### config.mk
export PLATFORM = asap7
export DESIGN_NAME = dualport_ram_param
export DESIGN_NICKNAME = d
export VERILOG_FILES = /design/src/rtl/dpram_pkg.sv /design/src/rtl/dualport_ram_param_rd_pipe.sv /design/src/rtl/dualport_ram_param.sv
export SDC_FILE = /design/constraint.sdc
export NUM_CORES = 2
export LEC_CHECK = 0
export ABC_AREA = 0
export ABC_CLOCK_PERIOD_IN_PS = 500
export BUFFER_PORTS_ARGS = -buffer_cell BUFx4_ASAP7_75t_R
export CORE_UTILIZATION = 60
export CORNER = TC
export DETAILED_ROUTE_END_ITERATION = 6
export PLACE_DENSITY = 0.86
export SLEW_MARGIN = 25
export SYNTH_ARGS = -nofsm -noshare
export SYNTH_HDL_FRONTEND = slang
export SYNTH_HIERARCHICAL = 1
export SYNTH_MINIMUM_KEEP_SIZE = 0
export SYNTH_SLANG_ARGS = --single-unit
### constraint.sdc
# times in ps, capacitances in fF
create_clock -name clk -period 500 [get_ports clk]
set_clock_uncertainty 10 [all_clocks]
set_input_delay 25 -clock clk [delete_from_list [all_inputs] [get_ports clk]]
set_output_delay 25 -clock clk [all_outputs]
set_load 2 [all_outputs]
### src/rtl/dpram_pkg.sv
// dpram_pkg: shared definitions for the dual-port hash-table RAM.
//   - port-B opcode constants
//   - port-B state enumeration (3-bit encoding)
//   - sat_add(): saturating add used by the optional DPRAM_SAT_ADD_EN path
package dpram_pkg;

    localparam logic [1:0] OP_RD  = 2'b00;
    localparam logic [1:0] OP_WR  = 2'b01;
    localparam logic [1:0] OP_ADD = 2'b10;
    localparam logic [1:0] OP_RSV = 2'b11;

    typedef enum logic [2:0] {
        B_INIT   = 3'd0,
        B_IDLE   = 3'd1,
        B_RD     = 3'd2,
        B_WR     = 3'd3,
        B_ADD_RD = 3'd4,
        B_ADD_WR = 3'd5,
        B_ACK    = 3'd6
    } b_state_t;

    // Operands are below 2**w, so "sum exceeds the w-bit maximum" is the
    // same condition as a carry out of bit w-1 in a (w+1)-bit sum.
    function automatic logic [31:0] sat_add(input logic [31:0] a,
                                            input logic [31:0] b,
                                            input int unsigned w);
        logic [32:0] sum;
        logic [32:0] max_v;
        sum   = {1'b0, a} + {1'b0, b};
        max_v = (33'd1 << w) - 33'd1;
        return (sum > max_v) ? max_v[31:0] : sum[31:0];
    endfunction

endpackage

### src/rtl/dualport_ram_param_rd_pipe.sv
// dpram_rd_pipe: port-A read delay line placed after the RAM output register.
//   Adds RD_LAT-1 register stages of data + valid; RD_LAT = 1 is a wire.
// Ports:
//   clk, rst_n           clock, synchronous active-low reset
//   in_data, in_valid    RAM register output
//   out_data, out_valid  delayed read data / valid (data is 0 when not valid)
module dpram_rd_pipe #(
    parameter int DATA_W = 4,
    parameter int RD_LAT = 3
) (
    input  logic              clk,
    input  logic              rst_n,
    input  logic [DATA_W-1:0] in_data,
    input  logic              in_valid,
    output logic [DATA_W-1:0] out_data,
    output logic              out_valid
);

    generate
        if (RD_LAT == 1) begin : g_bypass
            assign out_data  = in_data;
            assign out_valid = in_valid;
        end else begin : g_pipe
            localparam int N = RD_LAT - 1;

            logic [DATA_W-1:0] data_q [N];
            logic [DATA_W-1:0] data_d [N];
            logic [N-1:0]      valid_q;
            logic [N-1:0]      valid_d;

            always_comb begin
                data_d[0]  = in_data;
                valid_d[0] = in_valid;
                for (int i = 1; i < N; i++) begin
                    data_d[i]  = data_q[i-1];
                    valid_d[i] = valid_q[i-1];
                end
            end

            always_ff @(posedge clk) begin
                if (!rst_n) begin
                    valid_q <= '0;
                    for (int i = 0; i < N; i++) begin
                        data_q[i] <= '0;
                    end
                end else begin
                    valid_q <= valid_d;
                    data_q  <= data_d;
                end
            end

            assign out_data  = data_q[N-1];
            assign out_valid = valid_q[N-1];
        end
    endgenerate

endmodule

### src/rtl/dualport_ram_param.sv
// dualport_ram_param: parametrised dual-port hash-table RAM.
//   Port A: pipelined read-only lookup, one read per cycle, RD_LAT latency.
//   Port B: one op at a time (read / write / saturating add) with readyb.
//   After reset the whole array is swept to zero; init_done then stays high.
//   Optional macro DPRAM_SAT_ADD_EN builds the read-modify-write add; without
//   it opb = 10 completes as an error like the reserved opcode.
// Ports:
//   clk, rst_n                       clock, synchronous active-low reset
//   init_done                        clear sweep finished
//   ena, addra -> doa, doa_valid     port-A read
//   enb, opb, addrb, dib, readyb     port-B request / handshake
//   dob, dob_valid, dob_err          port-B completion
//
// state    | meaning
// B_INIT   | clear sweep, writing 0 to address cnt
// B_IDLE   | ready for a port-B request
// B_RD     | registering RAM read data
// B_WR     | committing the write
// B_ADD_RD | registering old value for the add
// B_ADD_WR | committing saturated sum
// B_ACK    | presenting result on the following edge
module dualport_ram_param
    import dpram_pkg::*;
#(
    parameter int DATA_W = 4,
    parameter int DEPTH  = 535,
    parameter int ADDR_W = 10,
    parameter int RD_LAT = 3
) (
    input  logic              clk,
    input  logic              rst_n,
    output logic              init_done,
    input  logic              ena,
    input  logic [ADDR_W-1:0] addra,
    output logic [DATA_W-1:0] doa,
    output logic              doa_valid,
    input  logic              enb,
    input  logic [1:0]        opb,
    input  logic [ADDR_W-1:0] addrb,
    input  logic [DATA_W-1:0] dib,
    output logic              readyb,
    output logic [DATA_W-1:0] dob,
    output logic              dob_valid,
    output logic              dob_err
);

    logic [DATA_W-1:0] mem [DEPTH];

    b_state_t          state_q, state_d;
    logic [ADDR_W-1:0] cnt_q, cnt_d;
    logic              init_done_q, init_done_d;
    logic              readyb_q, readyb_d;
    logic [ADDR_W-1:0] addr_q, addr_d;
    logic [DATA_W-1:0] din_q, din_d;
    logic [DATA_W-1:0] res_q, res_d;
    logic              err_q, err_d;
    logic [DATA_W-1:0] dob_q, dob_d;
    logic              dob_valid_q, dob_valid_d;
    logic              dob_err_q, dob_err_d;

    logic              we;
    logic [ADDR_W-1:0] waddr;
    logic [DATA_W-1:0] wdata;
    logic              b_bad;

    logic              a_req_valid_q, a_req_valid_d;
    logic [ADDR_W-1:0] a_req_addr_q, a_req_addr_d;
    logic              a_req_oob_q, a_req_oob_d;
    logic              a_ram_valid_q, a_ram_valid_d;
    logic [DATA_W-1:0] a_ram_data_q, a_ram_data_d;

    always_comb begin
        b_bad = (32'(addrb) >= 32'(DEPTH)) || (opb == OP_RSV);
`ifndef DPRAM_SAT_ADD_EN
        if (opb == OP_ADD) begin
            b_bad = 1'b1;
        end
`endif
    end

    always_comb begin
        state_d     = state_q;
        cnt_d       = cnt_q;
        init_done_d = init_done_q;
        addr_d      = addr_q;
        din_d       = din_q;
        res_d       = res_q;
        err_d       = err_q;
        dob_d       = '0;
        dob_valid_d = 1'b0;
        dob_err_d   = 1'b0;
        we          = 1'b0;
        waddr       = addr_q;
        wdata       = din_q;

        case (state_q)
            B_INIT: begin
                we    = 1'b1;
                waddr = cnt_q;
                wdata = '0;
                cnt_d = cnt_q + ADDR_W'(1);
                if (cnt_q == ADDR_W'(DEPTH - 1)) begin
                    init_done_d = 1'b1;
                    state_d     = B_IDLE;
                end
            end
            B_IDLE: begin
                if (enb && readyb_q) begin
                    addr_d = addrb;
                    din_d  = dib;
                    err_d  = b_bad;
                    res_d  = '0;
                    if (b_bad) begin
                        state_d = B_ACK;
                    end else begin
                        case (opb)
                            OP_RD:   state_d = B_RD;
                            OP_WR:   state_d = B_WR;
`ifdef DPRAM_SAT_ADD_EN
                            OP_ADD:  state_d = B_ADD_RD;
`endif
                            default: state_d = B_ACK;
                        endcase
                    end
                end
            end
            B_RD: begin
                res_d   = mem[addr_q];
                state_d = B_ACK;
            end
            B_WR: begin
                we      = 1'b1;
                res_d   = din_q;
                state_d = B_ACK;
            end
`ifdef DPRAM_SAT_ADD_EN
            B_ADD_RD: begin
                res_d   = mem[addr_q];
                state_d = B_ADD_WR;
            end
            B_ADD_WR: begin
                we      = 1'b1;
                wdata   = DATA_W'(sat_add(32'(res_q), 32'(din_q), DATA_W));
                res_d   = wdata;
                state_d = B_ACK;
            end
`endif
            B_ACK: begin
                dob_d       = err_q ? '0 : res_q;
                dob_valid_d = 1'b1;
                dob_err_d   = err_q;
                state_d     = B_IDLE;
            end
            default: state_d = B_IDLE;
        endcase

        readyb_d = (state_d == B_IDLE);
    end

    // Port A registers the address on the sampling edge and reads the array
    // one cycle later, so a port-B write committed on that same edge is
    // already visible: write-first without a bypass mux.
    always_comb begin
        a_req_valid_d = ena && init_done_q;
        a_req_addr_d  = addra;
        a_req_oob_d   = (32'(addra) >= 32'(DEPTH));
        a_ram_valid_d = a_req_valid_q;
        a_ram_data_d  = (a_req_valid_q && !a_req_oob_q) ? mem[a_req_addr_q] : '0;
    end

    always_ff @(posedge clk) begin
        if (!rst_n) begin
            state_q       <= B_INIT;
            cnt_q         <= '0;
            init_done_q   <= 1'b0;
            readyb_q      <= 1'b0;
            addr_q        <= '0;
            din_q         <= '0;
            res_q         <= '0;
            err_q         <= 1'b0;
            dob_q         <= '0;
            dob_valid_q   <= 1'b0;
            dob_err_q     <= 1'b0;
            a_req_valid_q <= 1'b0;
            a_req_addr_q  <= '0;
            a_req_oob_q   <= 1'b0;
            a_ram_valid_q <= 1'b0;
            a_ram_data_q  <= '0;
        end else begin
            state_q       <= state_d;
            cnt_q         <= cnt_d;
            init_done_q   <= init_done_d;
            readyb_q      <= readyb_d;
            addr_q        <= addr_d;
            din_q         <= din_d;
            res_q         <= res_d;
            err_q         <= err_d;
            dob_q         <= dob_d;
            dob_valid_q   <= dob_valid_d;
            dob_err_q     <= dob_err_d;
            a_req_valid_q <= a_req_valid_d;
            a_req_addr_q  <= a_req_addr_d;
            a_req_oob_q   <= a_req_oob_d;
            a_ram_valid_q <= a_ram_valid_d;
            a_ram_data_q  <= a_ram_data_d;
        end
    end

    // A write landing on a reset edge is dropped; the sweep re-zeroes anyway.
    always_ff @(posedge clk) begin
        if (rst_n && we) begin
            mem[waddr] <= wdata;
        end
    end

    dpram_rd_pipe #(
        .DATA_W (DATA_W),
        .RD_LAT (RD_LAT)
    ) u_rd_pipe (
        .clk       (clk),
        .rst_n     (rst_n),
        .in_data   (a_ram_data_q),
        .in_valid  (a_ram_valid_q),
        .out_data  (doa),
        .out_valid (doa_valid)
    );

    assign init_done = init_done_q;
    assign readyb    = readyb_q;
    assign dob       = dob_q;
    assign dob_valid = dob_valid_q;
    assign dob_err   = dob_err_q;

endmodule

==> flow_metrics.tcl <==
set metrics [dict create \
    dieArea_sq_um 3390 \
    ys.flop_type "DFFHQNx1" \
    required_ps 608 \
    grt_setup_unrepaired "yes" \
    yosysSeqAreaShare_pct 34.1 \
    cp_top_family "compound AO/OA/AOI/OAI gates" \
    start_kind "flip-flop" \
    max_slew_margin_pct 15.5 \
    numCtsBuffers 123 \
    cp_cell_sequence "BUFx3 > BUFx6f > BUFx12f > OA211x2 > OA21x2 > OR3x1 > OA211x2 > OR3x1 > AND3x1 > OA33x2 > AND4x1 > OR3x1" \
    nNetsFinal 15900 \
    cp_slowest_cell "DFFHQNx3" \
    synthToLayoutAreaGrowth_pct 5.73 \
    hold_violations 0 \
    whs_path_depth 8 \
    drt_pass1_iterations 7 \
    async_flop_share_pct 0 \
    ir_drop_mv 5.04 \
    critPathLaunch "a_req_addr_q[1]" \
    grtUsageTotal_pct 18.9 \
    r2r-start "a_req_addr_q[1]" \
    crit_cells 12 \
    path_clk_slew_ps 23 \
    min_period_ps 538 \
    clkPwrFrac_pct 45.8 \
    worstPathArrival_ps 647 \
    ys_types 42 \
    cp-end-kind "flip-flop" \
    clock-sinks 2217 \
    drt_wl_total_um 57700 \
    dpl_cell_area_sq_um 1900 \
    violations "setup timing" \
    mostFrequentLayoutCell "NAND2x1" \
    syn_area_sq_um 1900 \
    fmax_ghz 1.86 \
    dp_hpwl_um 37300 \
    endpoint "a_ram_data_q[2]" \
    finalCoreUtilization_pct 63.9 \
    ys_seq_elements 2217 \
    h-tree-depth 3 \
    p_leak_uw 2.25 \
    power_frac_comb_pct 7.0 \
    r2r_slack_ps -38 \
    design_area_sq_um 2000 \
    maxSlewViolCount 0 \
    grt_pass1_vias 130000 \
    total_power_uw 11200 \
    cts_tree "built" \
    diodes 0 \
    finalSetupViolations 12 \
    vias 155000 \
    pwr-share-seq_pct 47.3 \
    syn-num-nets 16100 \
    final_cell_mix "NAND2x1 (2546), AO21x1 (2494), DFFHQNx1 (2206)" \
    hp-class "in -> reg" \
    switching_share_pct 21.8 \
    drive_gt1_share_pct 32.7 \
    yosysWarnings 33 \
    tightest_slew_ps 270 \
    clk_latency_ps 136 \
    critPathMaxFanout 33 \
    core_sq_um 3140 \
    avgSynthCellArea_sq_um 0.118 \
    status "finished, violations left" \
    io_buffer_count 42 \
    vias_per_cell 9.36 \
    wl_per_cell_um 3.48 \
    syn_inst 16100 \
    r2r_end "a_ram_data_q[2]" \
    p_sw_uw 2440 \
    drt_iter0_drc 4917 \
    die_w_um 58.2 \
    criticalPathCategory "reg -> reg" \
    root_buffer "BUFx16f" \
    min_period_over_period_pct 108 \
    cp_common_cell "OR3x1" \
    critPathBufInv 3 \
    max_stage_delay_ps 96 \
    row_count 207 \
    internal-power_uw 8760 \
    layout_setup_ws_ps -38.4 \
    ant_nets 0 \
    die_y_um 58.2 \
    drc 0 \
    cap_viol_max_count 0 \
    ios 43 \
    ff2ff_path_depth 12 \
    gp_congestion 0.642 \
    grt_pass1_wl_um 79700 \
    start_util_pct 60.4 \
    grt-ovfl-total 0 \
    clock_path_buffers 4 \
    grt_max_degree 112 \
    powerDensity_nw_per_um2 5590 \
]
-- cells by family after synthesis --
family,Yosys count,synth area share (%)
XOR/XNOR,3,0.0254
buffers and inverters,2387,7.97
AO/OA/AOI/OAI,5932,32.1
AND/OR/NAND/NOR,5571,25.8
flip-flops,2217,34.1
-- per-stage QoR --
step                      TNS, ps  hold slack, ps  setup WS (ps)  std cells
after detailed placement    -47.9            43.6          -20.0      16100
after global placement      -43.8            43.5          -18.8      16100
final                        -184            23.2          -38.4      16600
after global routing         -126            16.4          -27.9      16600
after floorplan                 0            18.3           76.7      16100
after CTS                       0           0.161          0.554      16500
-- what timing repair did --
item,CTS,global route
hold endpoints to repair,66,0
pin swaps,2,67
hold buffers,187,0
resized for setup,22,171
cloned,4,40
setup buffers,4,42
endpoints found under the setup margin,7,8
-- worst reg2reg max path, stage delays in order, from the launching register on --
cell and delay [ps]:
DFFHQNx3 96, BUFx3 33, BUFx6f 25, BUFx12f 50, OA211x2 63, OA21x2 24, OR3x1 31, OA211x2 40
OR3x1 35, AND3x1 24, OA33x2 40, AND4x1 24, OR3x1 31
-- routing by layer --
metal  up-vias  wire length [um]  global-route usage [%]
M4        2011             12200                    7.91
M6           2               118                       0
M1       54600                 -                       -
M3       17000             26600                    37.2
M5         119              3170                    6.16
M2       81600             15700                    41.6
M7           -                 0                       0
-- Yosys cell counts, types with 3 or more instances --
cell type	n	area share [%]
BUFx12f	9	0.12
AND2x2	699	3.2
OA31x2	8	0.092
NAND2x1	2551	12
BUFx6f	25	0.19
OA21x2	1401	7.5
AO21x1	2496	12
NOR2x1	1356	6.3
OR4x1	75	0.40
OA221x2	3	0.037
AO33x2	15	0.12
OA33x2	58	0.45
OA22x2	3	0.023
AOI21x1	87	0.54
AND3x1	300	1.4
OAI22x1	33	0.25
AO32x1	34	0.21
OA211x2	1630	10
OAI21x1	51	0.31
INVx1	1019	2.4
AO31x2	3	0.037
BUFx3	184	0.85
OR5x1	7	0.043
AND2x4	11	0.085
BUFx2	1128	4.3
OR3x1	421	1.9
OR2x2	132	0.61
AO221x1	52	0.40
AND4x1	14	0.075
DFFHQNx1	2217	34
OA222x2	3	0.028
INVx2	5	0.015
BUFx4f	17	0.10
AOI211x1	52	0.48
-- power by group through the flow --
stage | clock network [uW] | logic (uW) | registers (uW)
floorplan | 0 | 595 | 5470
global placement | 0 | 723 | 5480
detailed placement | 0 | 726 | 5480
CTS | 5070 | 750 | 5310
global route | 5220 | 793 | 5280
finish | 5130 | 784 | 5290
-- area by class of cell --
cell class,instances,area [sq um]
repair buffers,1002,121
fillers,14900,1130
clock buffers,190,68.8
inverters,1024,46.2
clock inverters,34,4.42
repair inverters,2,0.233
well taps,623,18.2
multi-input cells,11500,1100
flip-flops and latches,2217,647
-- state kept, by name (all words and copies together), names as in the netlist, named ones only --
signal	cells
dob_valid	1
res_q	4
err_q	1
state_q	3
a_ram_valid_q	1
addr_q	10
dob_err	1
init_done	1
a_ram_data_q	4
u_rd_pipe/g_pipe.valid_q	2
readyb	1
cnt_q	10
a_req_oob_q	1
u_rd_pipe/out_data	4
dob	4
u_rd_pipe/g_pipe.data_d	4
a_req_addr_q	10
din_q	4
a_ram_valid_d	1
mem	2140
-- how the worst min path moves through the flow --
stage                      endpoint  slack, ps     start
floorplan             a_ram_valid_d         18       ena
global placement      a_ram_valid_d         44       ena
detailed placement    a_ram_valid_d         44       ena
CTS                 a_req_addr_q[5]        0.2  addra[5]
global route        a_req_addr_q[4]         16  addra[4]
finish              a_req_addr_q[1]         23  addra[1]
(Power assumes the default switching activity.)
